==> src/rtl/spi_pkg.sv <==
// Shared types and helpers for the spi_mem arbiter: bus widths, FSM state
// encoding and the rotating-priority pick function.
package spi_pkg;

  localparam int unsigned ADDR_W  = 7;
  localparam int unsigned DATA_W  = 16;
  localparam int unsigned MAX_REQ = 8;

  typedef enum logic [2:0] {
    StIdle,
    StIssue,
    StWrStrobe,
    StRdWait,
    StResp
  } arb_state_t;

  // First set bit at or above ptr, wrapping. Unused upper bits must be zero, so
  // wrapping mod MAX_REQ yields the same order as wrapping mod NUM_REQ.
  function automatic logic [2:0] rr_pick(input logic [MAX_REQ-1:0] req, input logic [2:0] ptr);
    logic [2:0] idx;
    rr_pick = ptr;
    for (int i = MAX_REQ - 1; i >= 0; i--) begin
      idx = ptr + 3'(i);
      if (req[idx]) rr_pick = idx;
    end
  endfunction

endpackage

==> src/rtl/rr_arbiter.sv <==
// Combinational rotating-priority arbiter: request vector and pointer in, one-hot grant
// and index out. SPI_MEM_ARB_PRIO0_EN gives requester 0 absolute priority.
module rr_arbiter
  import spi_pkg::*;
#(
  parameter int unsigned NUM_REQ = 2
) (
  input  logic [NUM_REQ-1:0] req,
  input  logic [2:0]         rr_ptr,
  output logic [NUM_REQ-1:0] gnt,
  output logic [2:0]         gnt_idx,
  output logic               any
);

  logic [MAX_REQ-1:0] req_ext;

  assign any = |req;

  always_comb begin
    req_ext = '0;
    req_ext[NUM_REQ-1:0] = req;
`ifdef SPI_MEM_ARB_PRIO0_EN
    // With req[0] low the rotate only ever sees requesters 1..NUM_REQ-1.
    if (req[0]) gnt_idx = 3'd0;
    else        gnt_idx = rr_pick(req_ext, rr_ptr);
`else
    gnt_idx = rr_pick(req_ext, rr_ptr);
`endif
    gnt = '0;
    for (int i = 0; i < NUM_REQ; i++) gnt[i] = any && (gnt_idx == 3'(i));
  end

endmodule

==> src/rtl/spi_mem_arbiter.sv <==
// Shares the single-port spi_mem between NUM_REQ requesters and sequences the memory pins.
// Build option SPI_MEM_ARB_PRIO0_EN: requester 0 (SPI slave) always wins in IDLE.
module spi_mem_arbiter
  import spi_pkg::*;
#(
  parameter int unsigned NUM_REQ    = 2,
  parameter int unsigned MEM_RD_LAT = 1
) (
  input  logic                      clk,
  input  logic                      reset_n,
  input  logic [NUM_REQ-1:0]        req,
  input  logic [NUM_REQ-1:0]        req_rwb,
  input  logic [NUM_REQ*ADDR_W-1:0] req_add,
  input  logic [NUM_REQ*DATA_W-1:0] req_wdata,
  output logic [NUM_REQ-1:0]        ack,
  output logic [DATA_W-1:0]         rdata,
  output logic                      busy,
  output logic [2:0]                gnt_id,
  output logic [ADDR_W-1:0]         mem_add,
  output logic [DATA_W-1:0]         mem_data_in,
  output logic                      mem_rwb,
  input  logic [DATA_W-1:0]         mem_data_out
);

  arb_state_t          state_q, state_d;
  logic [NUM_REQ-1:0]  gnt_oh_q, gnt_oh_d, ack_q, ack_d, win_oh;
  logic [2:0]          gnt_id_q, gnt_id_d, rr_ptr_q, rr_ptr_d, win_idx, ptr_inc;
  logic [ADDR_W-1:0]   mem_add_q, mem_add_d, win_add;
  logic [DATA_W-1:0]   wdata_q, wdata_d, rdata_q, rdata_d, win_wdata;
  logic                rd_q, rd_d, mem_rwb_q, mem_rwb_d, win_rd, win_any;
  logic [1:0]          cnt_q, cnt_d;

  rr_arbiter #(
    .NUM_REQ(NUM_REQ)
  ) u_rr_arbiter (
    .req    (req),
    .rr_ptr (rr_ptr_q),
    .gnt    (win_oh),
    .gnt_idx(win_idx),
    .any    (win_any)
  );

  always_comb begin
    win_add   = '0;
    win_wdata = '0;
    win_rd    = 1'b0;
    for (int i = 0; i < NUM_REQ; i++) begin
      if (win_oh[i]) begin
        win_add   |= req_add[i*ADDR_W +: ADDR_W];
        win_wdata |= req_wdata[i*DATA_W +: DATA_W];
        win_rd    |= req_rwb[i];
      end
    end
  end

  assign ptr_inc = (gnt_id_q == 3'(NUM_REQ - 1)) ? 3'd0 : gnt_id_q + 3'd1;

  always_comb begin
    state_d   = state_q;
    gnt_oh_d  = gnt_oh_q;
    gnt_id_d  = gnt_id_q;
    rr_ptr_d  = rr_ptr_q;
    mem_add_d = mem_add_q;
    wdata_d   = wdata_q;
    rdata_d   = rdata_q;
    rd_d      = rd_q;
    mem_rwb_d = mem_rwb_q;
    cnt_d     = cnt_q;
    ack_d     = '0;
    unique case (state_q)
      StIdle: begin
        if (win_any) begin
          gnt_oh_d  = win_oh;
          gnt_id_d  = win_idx;
          mem_add_d = win_add;
          wdata_d   = win_wdata;
          rd_d      = win_rd;
          state_d   = StIssue;
        end
      end
      StIssue: begin
        if (rd_q) begin
          cnt_d   = 2'(MEM_RD_LAT - 1);
          state_d = StRdWait;
        end else begin
          mem_rwb_d = 1'b0;
          state_d   = StWrStrobe;
        end
      end
      StWrStrobe: begin
        mem_rwb_d = 1'b1;
        ack_d     = gnt_oh_q;
        state_d   = StResp;
      end
      StRdWait: begin
        if (cnt_q == 2'd0) begin
          rdata_d = mem_data_out;
          ack_d   = gnt_oh_q;
          state_d = StResp;
        end else begin
          cnt_d = cnt_q - 2'd1;
        end
      end
      StResp: begin
`ifdef SPI_MEM_ARB_PRIO0_EN
        if (gnt_id_q != 3'd0) rr_ptr_d = ptr_inc;
`else
        rr_ptr_d = ptr_inc;
`endif
        state_d = StIdle;
      end
      default: state_d = StIdle;
    endcase
  end

  always_ff @(posedge clk or negedge reset_n) begin
    if (!reset_n) begin
      state_q   <= StIdle;
      gnt_oh_q  <= '0;
      gnt_id_q  <= 3'd0;
      rr_ptr_q  <= 3'd0;
      mem_add_q <= '0;
      wdata_q   <= '0;
      rdata_q   <= '0;
      rd_q      <= 1'b0;
      mem_rwb_q <= 1'b1;
      cnt_q     <= 2'd0;
      ack_q     <= '0;
    end else begin
      state_q   <= state_d;
      gnt_oh_q  <= gnt_oh_d;
      gnt_id_q  <= gnt_id_d;
      rr_ptr_q  <= rr_ptr_d;
      mem_add_q <= mem_add_d;
      wdata_q   <= wdata_d;
      rdata_q   <= rdata_d;
      rd_q      <= rd_d;
      mem_rwb_q <= mem_rwb_d;
      cnt_q     <= cnt_d;
      ack_q     <= ack_d;
    end
  end

  assign ack         = ack_q;
  assign rdata       = rdata_q;
  assign busy        = (state_q != StIdle);
  assign gnt_id      = gnt_id_q;
  assign mem_add     = mem_add_q;
  assign mem_data_in = wdata_q;
  assign mem_rwb     = mem_rwb_q;

endmodule

==> config.mk <==
export PLATFORM = ihp-sg13g2
export DESIGN_NAME = spi_mem_arbiter
export DESIGN_NICKNAME = d
export VERILOG_FILES = /design/src/rtl/spi_pkg.sv /design/src/rtl/rr_arbiter.sv /design/src/rtl/spi_mem_arbiter.sv
export SDC_FILE = /design/constraint.sdc
export NUM_CORES = 1
export LEC_CHECK = 0
export BUFFER_PORTS_ARGS = -buffer_cell sg13g2_buf_4
export CAP_MARGIN = 20
export CORE_MARGIN = 24
export CORE_UTILIZATION = 35
export CTS_CLUSTER_SIZE = 4
export DETAILED_ROUTE_END_ITERATION = 7
export GPL_TIMING_DRIVEN = 0
export PLACE_DENSITY = 0.69
export SLEW_MARGIN = 20
export SYNTH_ARGS = -nofsm -noshare
export SYNTH_HDL_FRONTEND = slang
export SYNTH_SLANG_ARGS = --single-unit
==> constraint.sdc <==
create_clock -name clk -period 1.5 [get_ports clk]
set_clock_uncertainty 0.15 [all_clocks]
set_input_delay 0.3 -clock clk [delete_from_list [all_inputs] [get_ports clk]]
set_output_delay 0.3 -clock clk [all_outputs]
set_load 0.05 [all_outputs]
* Word level (Yosys, flattened, before mapping)
Index checks and enable logic that the tools add are counted.
Cells by class: add/subtract/negate cells 9, magnitude comparators 8, equality and inequality tests 11, muxes and demuxes 42, bitwise operators 3, reduce and logical (&&, ||, !) cells 14
Operators by type and width (count):
- two-way mux 3 bit | 11
- < comparator 3 x 4 -> 1 bit, second input constant | 8
- two-way mux 16 bit | 2
- binary-select mux 1 bit (select 3 bit) | 8
- OR 16 bit | 1
- two-way mux 7 bit | 2
- adder 3 bit, second input constant | 4
- two-way mux 1 bit | 12
- one-hot mux 3 bit (4 select lines) | 1
- == test 3 x 1 -> 1 bit, second input constant | 3
- != test 2 bit, second input constant | 4
- one-hot mux 2 bit (2 select lines) | 2
- AND reduction 2 bit | 4
- OR 7 bit | 1
- adder 3 x 1 -> 3 bit, second input constant | 2
- adder 3 x 2 -> 3 bit, second input constant | 2
- == test 3 x 2 -> 1 bit, second input constant | 2
- zero test 3 bit | 2
- two-way mux 2 bit | 3
- nonzero test 2 bit | 2
- == test 3 bit, second input constant | 1
- AND reduction 3 bit | 1
- nonzero test 3 bit | 1
- logical AND 1 bit | 2
- other kinds (6) | 6
Storage, ports and cells: flip-flop bits (word level) 56, bits of input ports 68, output and inout port bits 46, logic and storage cells 98

* Logic depth before layout (Yosys ltp)
Gate-level depths: netlist (run 1).
word-level depth 16, gate-level depth with buffers 6, mapped depth without buffers 4

* By module
From an unflattened synthesis (run 1), not the netlist that was laid out.
Unflattened totals: cell total of the unflattened synthesis 211, area total of the unflattened synthesis 4589.5 µm²
Modules (own cells, without submodules):
- spi_mem_arbiter | instances 1, cells each 199, area each 4493.4 µm², seq. area each 2743.4 µm²
- rr_arbiter | instances 1, cells each 12, area each 96.2 µm², seq. area each 0.0 µm²

* Worst setup path before layout (run 1)
OpenSTA, ideal clock, no wires.
kind in2reg, start point input req[1], end point register mem_add_q[6] (netlist: mem_add[6]), arrival 0.909 ns, path slack 0.317 ns, stages 6, cell sequence nand2_1 o21ai_1 buf_8 buf_16 mux2_1 mux2_1
On the way: cells in the longest elaborated chain, start to end 15, elaborated cells on any way between the ends 33
RTL lines:
- from (decl) | line spi_mem_arbiter.sv:11 | input logic [NUM_REQ-1:0] req,
- binary-select mux 1 bit (select 3 bit) | line spi_pkg.sv:24 | if (req[idx]) rr_pick = idx;
- two-way mux 1 bit (not written as such) | line spi_pkg.sv:24
- two-way mux 3 bit (8 in a row) | line spi_pkg.sv:24
- zero test 3 bit | line rr_arbiter.sv:30 | for (int i = 0; i < NUM_REQ; i++) gnt[i] = any && (gnt_idx == 3'(i));
- logical AND 1 bit | line rr_arbiter.sv:30
- two-way mux 7 bit | line spi_mem_arbiter.sv:48 | if (win_oh[i]) begin
- OR 7 bit | line spi_mem_arbiter.sv:49 | win_add |= req_add[i*ADDR_W +: ADDR_W];
- two-way mux 7 bit | line spi_mem_arbiter.sv:48
- to (signal assigned) | line spi_mem_arbiter.sv:134 | mem_add_q <= mem_add_d;
- to (decl) | line spi_mem_arbiter.sv:28 | logic [ADDR_W-1:0] mem_add_q, mem_add_d, win_add;
Parallel ways exist; a longest one is shown, timed or not. The select of a mux whose other input is x is not followed. A chain may end at the register's enable or synchronous reset.

* Final worst setup path (run 1)
start point register rr_ptr_q[1], end point register wdata_q[15] (netlist: mem_data_in[15])
On the way: cells in the longest elaborated chain, start to end 16, elaborated cells on any way between the ends 38
RTL lines:
- from (decl) | line spi_mem_arbiter.sv:27 | logic [2:0] gnt_id_q, gnt_id_d, rr_ptr_q, rr_ptr_d, win_idx, ptr_inc;
- from (signal assigned) | line spi_mem_arbiter.sv:133 | rr_ptr_q <= rr_ptr_d;
- adder 3 bit | line spi_pkg.sv:23 | idx = ptr + 3'(i);
- binary-select mux 1 bit (select 3 bit) | line spi_pkg.sv:24
- two-way mux 1 bit (not written as such) | line spi_pkg.sv:24
- two-way mux 3 bit (7 in a row) | line spi_pkg.sv:24
- two-way mux 3 bit (*) | line spi_pkg.sv:24
- zero test 3 bit | line rr_arbiter.sv:30
- logical AND 1 bit | line rr_arbiter.sv:30
- two-way mux 16 bit | line spi_mem_arbiter.sv:48
- OR 16 bit | line spi_mem_arbiter.sv:50 | win_wdata |= req_wdata[i*DATA_W +: DATA_W];
- two-way mux 16 bit (*) | line spi_mem_arbiter.sv:48
- to (signal assigned) | line spi_mem_arbiter.sv:135 | wdata_q <= wdata_d;
- to (decl) | line spi_mem_arbiter.sv:29 | logic [DATA_W-1:0] wdata_q, wdata_d, rdata_q, rdata_d, win_wdata;
Every way passes the cells marked *; elsewhere a longest branch is shown, timed or not. The select of a mux whose other input is x is not followed.

==> summary by stage, run 1 <==
Yosys
The dominant synthesized flop cell is sg13g2_dfrbpq_1. The biggest area contributor in the post-synthesis netlist is sg13g2_dfrbpq_1. The total of flip-flops plus latches after synthesis is 56. Each instance of the synthesized netlist takes up on average 25.3 um2. The share of Yosys cell area claimed by the top area cell type is 60.2%. Yosys attributes the largest share of cell area to sg13g2_dfrbpq_1 (60%), sg13g2_mux2_1 (23%), sg13g2_mux2_2 (2.6%).

For this run, the number of Yosys warnings is 1. The synthesized netlist contains 24 unique library cells. The total nets after synthesis is 248.

In the synthesized netlist, the cells that appear most often are sg13g2_mux2_1 (59), sg13g2_dfrbpq_1 (56), sg13g2_o21ai_1 (11), sg13g2_nand2_1 (10). Counting every instance in the synthesized netlist gives 180. Among all cell types in the netlist, the one instantiated most often is sg13g2_mux2_1. The synthesized netlist occupies a cell area of 4560 um2. Summing the sequential cell areas from Yosys gives 60.2% of the chip area.

Pwr
The leakage power summed over all cells is 431 nW. The worst ir drop on vdd is 10200 uV. In this run the power density over the cells is 1010 nW/um2. The design draws 6.50 mW. Per report_power, the clock group accounts for 8.0% of the total.

In this run switching power makes up 31.5% of total power. In this run the power spent charging and discharging nets is 2.05 mW. The internal power of the cells totals 4.45 mW. In this run, flip-flops and latches consume 48.4% of the power. The share of total power dissipated in combinational logic is 43.7%.

Detailed routing
After the first detailed-routing iteration, the DRC count stood at 51. The first-pass detailed-route iteration total is 4. Dividing the detail-routed wire length by the instance count gives 32.0 um. The final route contains 1723 vias. For this block, the routed nets add up to 10.2 mm of wire. The number of vias per cell is 5.40. The number of nets with antenna violations after routing is 0. The DRC violations left is 0.

Setup path
The slack of the worst reg-to-reg path is 0.12 ns. In this design, the largest share of critical-path delay is due to buffers and inverters. Measured in cells, the most critical reg-to-reg path has a length of 7. The type of the worst setup path is reg -> reg. In this design, the stage delay of the slowest critical-path cell is 0.20 ns. Of all nets on the critical path, the largest fanout is 8. Traced cell by cell, the critical path runs through or2_1 -> o21ai_1 -> buf_8 -> buf_16 -> buf_2 -> mux2_1 -> mux2_1. The terminus of the critical flop-to-flop path is mem_data_in[15]. At the worst endpoint, the arrival time is 1.35 ns. The startpoint identified for the worst register-to-register timing path is rr_ptr_q[1]. The sum of buffers and inverters on the critical path is 3. The worst-path cell with the longest stage delay is sg13g2_mux2_1. The endpoint type of the worst setup path is a flip-flop. In this design, the critical path's most frequently occurring cell is sg13g2_mux2_1. For the worst setup path, the data required time is 1.47 ns.

The worst setup path is launched from a flip-flop.

Cells and area
The layout has 687 filler cells. The area growth from synthesis to layout is 41.6%. The sequential cell area is 2740 um2.

The repair_antennas step left the layout with diodes totalling 0. The multi-input logic area is 1600 um2. The layout cell share with drive strength beyond 1 is 44.5%.

The post-layout net count is 389. The final design area excluding fillers is 6460 um2.

STA
At the pin with the least slew margin, the transition time is 0.252 ns. The maximum clock frequency is 724 MHz. The max-fanout violation count is 0. The final max-slew violation count is 0. The final sum of negative setup slack is 0 ns. Setup repair after global routing left no endpoint under its margin. The normalized max-slew margin is 90.0%. The number of hold violations in the final report was 0.

The final critical path takes up 92.0% of the cycle. Subtracting the final worst setup slack from the clock period gives 1.38 ns. The number of setup violations in the final report is 0.

Clock tree
The number of H-tree levels is 3. The clock root buffer is sg13g2_buf_4. The count of clock tree sinks is 56. The number of buffers on the longest clock path is 2. After clock tree synthesis, the clock-pin slew on the worst setup and hold paths is 0.05 ns.

The TritonCTS clock tree is built. In this run, post-CTS hold repair placed 0 buffers. The worst-skew pair later-pin latency is 0.23 ns. Buffers inserted during clock tree synthesis total 9.

Floorplan
114 I/O pins were placed. The die is 162 um wide. The floorplan die area is 26300 um2. The core footprint is 12500 um2. The inserted tap cell count is 0.

The total number of placement rows is 29. The initial standard-cell utilization of the core is 36.6%. In this run the vertical extent of the chip is 162 um.

GRT
For this run the aggregate overflow at the end of global routing stands at 0. The via count of the first global-routing pass is 2038. The initial antenna violation count is 0. In the global route stage, overall resource usage came out at 5.42%. Entering global routing, the biggest net connects 9 pins.

The first-pass GRT wire length is 15.2 mm.

Min path
The worst hold path terminates at rdata[7]. The worst hold path begins at mem_data_out[7]. The worst hold path was traced through 2 stages. The class of the most critical hold timing path is in -> reg.

Place
Port buffering added 113 buffers. The HPWL reported at the end of detailed placement is 8.60 mm. The global placement routability congestion is 0.552.

After detailed placement, the total cell area comes to 6320 um2.

Outcome
The flow ran to the end, and the final reports show no timing, DRC or antenna violations.

Run
Across the run, the number of max-cap violations was 0.
==> logic make-up after synthesis <==
family | share of synthesized area [%]
simple gates | 5.53
compound gates | 3.14
xor+xnor | 0.318
flops | 60.2
mux | 26.1
buf+inv | 4.74
==> repair_timing <==
| item | CTS | global route |
|---|---|---|
| setup buffers | 1 | 0 |
| gates resized for setup | 1 | 1 |
| pin swaps | 1 | 0 |
| endpoints found under the setup margin | 16 | 7 |
==> worst max-delay path by stage <==
stage	startpoint	endpoint	slack, ns	cells after the start
finish	rr_ptr_q[1]	mem_data_in[15]	0.12	7
global route	rr_ptr_q[1]	mem_data_in[15]	0.006	7
CTS	rr_ptr_q[1]	mem_data_in[2]	0.01	7
detailed placement	req[1]	mem_data_in[15]	-0.15	8
global placement	req[1]	mem_data_in[8]	0.14	7
floorplan	req[1]	mem_add[6]	0.32	6
==> final cells by class <==
type / instances / share of cell area (%)
Sequential cell: 56 / 42.5
Timing Repair Buffer: 130 / 27.4
Multi-Input combinational cell: 110 / 24.8
Buffer: 8 / 2.84
Clock buffer: 9 / 2.02
Inverter: 6 / 0.506
==> layer usage <==
layer   track usage, %  wire (um)
Metal2            11.7       4740
Metal3            10.1       5380
Metal4               0         91
Metal5               0          0
==> power groups by stage <==
stage	registers [mW]	logic (mW)	clock network (mW)
after floorplan	4.02	0.955	0
after global placement	3.17	2.83	0
after detailed placement	3.17	2.89	0
after CTS	3.16	2.89	0.544
after global routing	3.21	3.02	0.602
final	3.15	2.84	0.517
==> cell usage in the layout, fill, tap and decap left out, drive strengths merged <==
| cell type | synthesis | layout |
|---|---|---|
| a21o | 2 | 2 |
| a21oi | 2 | 2 |
| and2 | 6 | 6 |
| buf | 8 | 147 |
| dfrbpq | 56 | 56 |
| inv | 6 | 6 |
| mux2 | 65 | 65 |
| nand2 | 11 | 11 |
| nand2b | 1 | 1 |
| nor2 | 4 | 4 |
| nor2b | 4 | 4 |
| nor3 | 1 | 1 |
| o21ai | 11 | 11 |
| or2 | 2 | 2 |
| xor2 | 1 | 1 |
==> metrics by stage <==
stage	hold WS [ns]	setup WS [ns]	std cells	util, %
2_1_floorplan	0.104	0.317	180	-
3_3_place_gp	0.118	0.143	293	49.7
3_5_place_dp	0.116	-0.149	309	50.6
4_1_cts	0.0891	0.0132	319	51.8
5_1_grt	0.0684	0.00581	319	51.8
6_report	0.104	0.119	319	51.8
==> sequential cells by signal (all words and copies together) (netlist names), 3 cells and up <==
register / cells
mem_add: 7
gnt_id: 3
mem_data_in: 16
rdata: 16
rr_ptr_q: 3
state_q: 3
Note: power is estimated with default switching activity, not from simulation.
==> run 2: changes to the inputs <==
--- a/config.mk
+++ b/config.mk
@@ -7,7 +7,7 @@
 export LEC_CHECK = 0
 export BUFFER_PORTS_ARGS = -buffer_cell sg13g2_buf_4
 export CAP_MARGIN = 20
-export CORE_MARGIN = 24
+export CORE_MARGIN = 20
 export CORE_UTILIZATION = 35
 export CTS_CLUSTER_SIZE = 4
 export DETAILED_ROUTE_END_ITERATION = 7
==> run 2 against run 1 <==
Compared with the run above: design area is the same; core utilization is the same; via count shrank 1.6%; critical path depth is the same; maximum frequency shrank 1.0%; first-iteration DRC count shrank 7.8%; cell count is the same; critical endpoint unchanged; largest cell class unchanged; largest power group unchanged.
==> summary by stage, run 2 (same netlist as run 1, synthesis figures left out) <==
Outcome
The run finished with clean final reports.

GRT
The initial antenna violation count is 0. The via count of the first global-routing pass is 2074. Global routing consumed, on the Metal3 layer, 10.7% of the routing resources. The most crowded layer after global routing is Metal2.

Global routing used 12.4% of the available Metal2 tracks. The first global-routing pass estimated 14.6 mm of wire. For this run, global-route usage on Metal4 was measured as 0%. The overall fraction of global-route tracks in use is 5.72%.

Entering global routing, the biggest net connects 9 pins. The total overflow left after global routing is 0.

STA
The number of setup violations in the final report is 0. The number of hold violations in the final report is 0. The minimum hold slack is 0.108 ns.

Setup repair after global routing left no endpoint under its margin. The time the final worst path needs with I/O delays and setup is 1.39 ns. The max-fanout violation count is 0. In this run the tightest slew margin relative to its limit is 89.7%. The slew at the pin closest to its max-slew limit is 0.258 ns. The final max-slew violation count is 0. In the finished design, the share of the clock period the worst path needs comes to 93.0%. Based on the critical path, the design can be clocked at up to 717 MHz.

Place
The number of I/O port buffers is 113. The global placement routability congestion is 0.579. The number of cells after detailed placement is 309. After legalization and detailed placement, the total HPWL measured 8.02 mm.

Pwr
Of the total power, the share spent switching nets is 31.4%. VDD sags by at most 16000 uV. The clock network burns 8.1% of the power.

Internal power comes to 4.45 mW. Summed over all nets, the switching power comes to 2.04 mW. After layout, the design draws a total of 6.49 mW. In this run the power density over the cells is 1000 nW/um2. Per report_power, the sequential group accounts for 48.4% of the total. The leakage power summed over all cells is 435 nW.

The combinational share of power is 43.5%.

Detailed routing
The DRC violations left is 0. The number of vias per cell is 5.31. The routed wirelength normalized by instance count is 29.9 um. After the first detailed-routing iteration, the DRC count stood at 47.

The count of nets left with antenna violations once routing finished came out at 0. The first-pass detailed-route iteration total is 4. The routed design has 9.54 mm of wire. The routed via count is 1695.

Floorplan
The floorplan die area is 23800 um2. The inserted tap cell count is 0. The initial standard-cell utilization of the core is 36.6%.

The die boundary width is 154 um. The core footprint is 12500 um2. The die is 154 um tall. 114 I/O pins were placed.

The total number of placement rows is 29.

Min path
The worst hold path stage count is 2. The startpoint of the worst hold path is mem_data_out[7]. The class of the most critical hold timing path is in -> reg.

Cells and area
The number of antenna diodes in the final layout is 0. The area growth from synthesis to layout is 41.6%. Cells with a size suffix above 1 make up 44.5% of the layout. Leaving out fill and tap cells, the most frequent cells in the layout are sg13g2_buf_4 (124), sg13g2_mux2_1 (59), sg13g2_dfrbpq_1 (56), sg13g2_buf_1 (16), sg13g2_o21ai_1 (11).

At the end of the flow, the number of nets in the layout was 389. Leaving out fill and tap cells, the most frequent cell in the layout is sg13g2_buf_4. The non-filler instance count after layout is 319.

Setup path
The peak fanout along the critical path is 8. Traced cell by cell, the critical path runs through or2_1 -> o21ai_1 -> buf_8 -> buf_16 -> buf_2 -> mux2_1 -> mux2_1. The required time reported for the critical path endpoint is 1.47 ns. Among all stages on the critical path, the largest delay is contributed by sg13g2_mux2_1. The worst stage delay on the critical path is 0.20 ns. The most prevalent standard cell on the critical path is sg13g2_mux2_1. The endpoint type of the worst setup path is a flip-flop. The worst setup path is launched from a flip-flop.

The origin of the critical flop-to-flop path is rr_ptr_q[1]. The critical path in this run is classified as reg -> reg. The launching element of the worst setup path is rr_ptr_q[1]. The signal arrival time at the worst endpoint is 1.36 ns. The number of cell instances on the worst register-to-register path is 7.

Clock tree
After clock tree synthesis, the clock-pin slew on the worst setup and hold paths is 0.05 ns. Counting along the longest clock path gives a buffer depth of 2. The count of clock tree sinks is 56. The worst-skew pair later-pin latency is 0.23 ns. Counting the buffers created by CTS gives 9. TritonCTS built the clock tree.

CTS built an H-tree with a depth of 3. For this design, the CTS-stage hold fixing added 0 buffers. The root buffer cell chosen for the clock tree is sg13g2_buf_4.

Run
The number of violations of the max-capacitance limit is 0.
[run 2: cell counts in the layout (fill, tap and decap cells not counted)]
No cell type changed its count.
[run 2: area by class of cell]
type / instances / area (um2)
buffer: 8 / 183
timing repair buffer: 130 / 1770
inverter: 6 / 32.7
multi-input combinational: 110 / 1600
clock buffer: 9 / 131
fill: 666 / 6010
sequential: 56 / 2740
[run 2: final timing paths]
path | slack (ns) | end
max | 0.11 | mem_data_in[15]
min | 0.11 | rdata[7]
max reg2reg | 0.11 | mem_data_in[15]
min reg2reg | 0.13 | ack[1]
max in group asynchronous | 0.30 | mem_data_in[1]
min in group asynchronous | 0.37 | rdata[3]
[run 2: stage by stage]
step	util, %	setup TNS [ns]	cell area, um2	setup WS (ns)
after detailed placement	50.6	-1.76	6320	-0.139
after CTS	51.8	0	6460	0.0214
final	51.8	0	6460	0.105
after global routing	51.8	0	6460	0.0162
after global placement	49.7	0	6200	0.140
after floorplan	-	0	4560	0.317
[run 2: layer usage]
layer	vias up	wire [um]	part of all wire, %
Metal5	-	0	0
Metal4	0	0	0
Metal3	0	5080	53
Metal2	749	4470	47
Metal1	946	-	-
[run 2: power groups by stage]
stage,Combinational (mW),Clock [mW],Sequential [mW]
4_1_cts,2.88,0.542,3.15
2_1_floorplan,0.955,0,4.02
5_1_grt,3.01,0.589,3.20
3_3_place_gp,2.82,0,3.16
6_report,2.82,0.525,3.14
3_5_place_dp,2.88,0,3.17
[run 2: worst max-delay path, delay by kind of cell, from the launching register on]
family / cells / cell delay [ns]
flip-flops: 1 / 0.19
AND/OR/NAND/NOR: 1 / 0.11
multiplexers: 2 / 0.32
buffers and inverters: 3 / 0.37
AO/OA/AOI/OAI: 1 / 0.15
[run 2: repair_timing]
| item | 4_1_cts | 5_1_grt |
|---|---|---|
| setup buffers | 1 | 0 |
| pin swaps | 1 | 0 |
| resized for setup | 1 | 1 |
| endpoints found under the setup margin | 11 | 7 |
==> run 3: changes to the inputs <==
--- a/config.mk
+++ b/config.mk
@@ -7,7 +7,7 @@
 export LEC_CHECK = 0
 export BUFFER_PORTS_ARGS = -buffer_cell sg13g2_buf_4
 export CAP_MARGIN = 20
-export CORE_MARGIN = 20
+export CORE_MARGIN = 22
 export CORE_UTILIZATION = 35
 export CTS_CLUSTER_SIZE = 4
 export DETAILED_ROUTE_END_ITERATION = 7
@@ -17,3 +17,4 @@
 export SYNTH_ARGS = -nofsm -noshare
 export SYNTH_HDL_FRONTEND = slang
 export SYNTH_SLANG_ARGS = --single-unit
+export TNS_END_PERCENT = 10
==> run 3 against run 2 <==
Compared with the run above: sequential power is essentially flat; critical path depth unchanged; cell count decreased by 0.63%; global-route usage fell by 0.10 points; wire length up 6.7%; worst hold slack improved by 0.0015 ns; die area rose by 5.3%; largest cell class unchanged; largest power group unchanged.
==> summary by stage, run 3 (same netlist as run 1, synthesis figures left out) <==
Setup path
The peak fanout along the critical path is 8. The worst stage delay on the critical path is 0.20 ns. The origin of the critical flop-to-flop path is rr_ptr_q[1]. STA puts the critical path data arrival time at 1.38 ns. Data on the critical path is required at its endpoint by 1.47 ns.

The worst setup path is captured at a flip-flop. In this run the register-to-register setup slack is 0.09 ns. Walking the worst path, the cells encountered are or2_1 -> o21ai_1 -> buf_8 -> buf_16 -> buf_2 -> mux2_1 -> mux2_1. The number of buffers and inverters on the critical path is 3.

In this run the critical register-to-register path is captured at rd_q. The most prevalent standard cell on the critical path is sg13g2_mux2_1. Broken down by cell family, the worst path's largest delay share belongs to buffers and inverters.

The worst setup path is of the reg -> reg kind. The element type at the critical path start is a flip-flop. The largest individual stage delay along the critical path comes from the cell sg13g2_mux2_1. For the worst flop-to-flop path, the logic depth is 7. The critical path runs through a total of 7 cells.

GRT
The overall fraction of global-route tracks in use is 5.62%. The first-pass GRT wire length is 15.0 mm. Global routing finished with a remaining overflow of 0.

The via count of the first global-routing pass is 2044. The initial antenna violation count is 0. The maximum number of pins on one net before global-route repair is 9.

Min path
The min-delay analysis places its worst path in the category in -> reg. The startpoint of the worst hold path is mem_data_out[10]. The endpoint with the worst hold slack is rdata[10]. The worst hold path passes through 2 cells.

Detailed routing
The DRC violation total after the first TritonRoute iteration is 50. The number of vias per cell is 5.49. The routed wirelength normalized by instance count is 32.1 um. In the routed design, unresolved DRC markers number 0. The routed via count is 1739. The number of nets with antenna violations after routing is 0. Before antenna repair, the detailed router went through 4 iterations. The total routed wirelength is 10.2 mm.

Floorplan
The core footprint is 12900 um2. The die boundary width is 158 um. The floorplan die area is 25000 um2. The die is 158 um tall. During I/O placement, the number of pins put on the boundary was 114. The initial standard-cell utilization of the core is 35.3%.

The total number of placement rows is 30. For this floorplan the total number of well-tap instances is 0.

Cells and area
The count of antenna diodes in the layout is 0. The area growth from synthesis to layout is 41.3%. The layout cell share with drive strength beyond 1 is 45.1%. In the layout the commonest cells are sg13g2_buf_4 (124), sg13g2_mux2_1 (59), sg13g2_dfrbpq_1 (56), sg13g2_buf_1 (13), sg13g2_o21ai_1 (11). The most common cell after layout, fill and taps aside is sg13g2_buf_4. The net count of the finished layout is 387.

STA
The max-fanout violation count is 0. The worst pin sits at a relative slew slack of 89.7%. The slew at the pin closest to its max-slew limit is 0.259 ns. After layout, the minimum clock period comes to 1.41 ns. Timing would allow up to 710 MHz. The final sum of negative setup slack is 0 ns.

The number of hold violations in the final report is 0. Across all hold checks on the routed design, the worst slack comes to 0.110 ns. The worst path uses 93.9% of the clock period. The final max-slew violation count is 0. Setup repair after global routing left no endpoint under its margin. The post-route worst setup slack is 0.0910 ns. The number of setup violations in the final report is 0.

Place
The worst slack at placement is -0.147 ns. The global placement routability congestion is 0.566. In this run the tool buffered the top-level ports with 113 buffer cells.

The HPWL reported at the end of detailed placement is 8.58 mm.

Clock tree
For the worst-skew pair, the clock arrives at the later sink with an insertion delay of 0.23 ns. The register clock-pin slew on the reported worst setup and hold paths is 0.05 ns. The TritonCTS clock tree is built. The total clock buffers created by CTS is 9. The longest clock path from root to sink contains 2 buffers.

The clock drives 56 sinks. The post-cts hold buffer count is 0. The cell sitting at the root of the clock tree is a sg13g2_buf_4. The H-tree generated during clock tree synthesis spans 3 levels.

Outcome
The run finished with clean final reports.

Pwr
The leakage power summed over all cells is 461 nW. The areal power density over the cells is 1010 nW/um2. The worst ir drop on vdd is 6860 uV.

Run
The number of violations of the max-capacitance limit is 0.
## run 3: cell types whose count changed in the layout (fill, tap and decap cells not counted)
cell          change
sg13g2_buf_1      -3
sg13g2_buf_2      +1
## run 3: worst max path at each step
stage	from	end	slack [ns]
after floorplan	req[1]	mem_add[6]	0.32
after global placement	req[1]	rd_q	0.13
after detailed placement	req[1]	rd_q	-0.15
after CTS	rr_ptr_q[1]	mem_add[2]	0.02
after global routing	state_q[2]	mem_data_in[10]	0.02
final	rr_ptr_q[1]	rd_q	0.09
## run 3: routing by layer
metal / share of wire [%] / track usage [%] / vias up / wire length [um]
Metal5: 0 / 0 / - / 0
Metal2: 48 / 12.8 / 787 / 4920
Metal3: 52 / 9.96 / 6 / 5250
Metal4: 0.14 / 0 / 0 / 14
Metal1: - / - / 946 / -
## run 3: cell type report
class / instances / area, um2
fill: 713 / 6460
sequential: 56 / 2740
timing repair buffer: 128 / 1750
multi-input combinational: 110 / 1600
buffer: 8 / 183
clock buffer: 9 / 131
inverter: 6 / 32.7
## run 3: power breakdown
| part | internal (mW) | switching [mW] | total, mW |
|---|---|---|---|
| logic | 1.32 | 1.52 | 2.84 |
| registers | 2.91 | 0.240 | 3.15 |
| clock network | 0.221 | 0.299 | 0.521 |
| total | 4.45 | 2.06 | 6.51 |
## run 3: timing repair
action                                  in CTS  in global routing
resized for setup                            2                  1
setup buffers                                0                  0
endpoints found under the setup margin       7                  7
## run 3: per-stage QoR
step	total power, mW	util (%)	std cells	cell area [um2]
6_report	6.51	50.0	317	6440
5_1_grt	6.80	50.0	317	6440
4_1_cts	6.60	49.9	317	6440
3_5_place_dp	6.07	48.9	308	6310
3_3_place_gp	5.99	48.1	293	6200
2_1_floorplan	4.97	-	180	4560
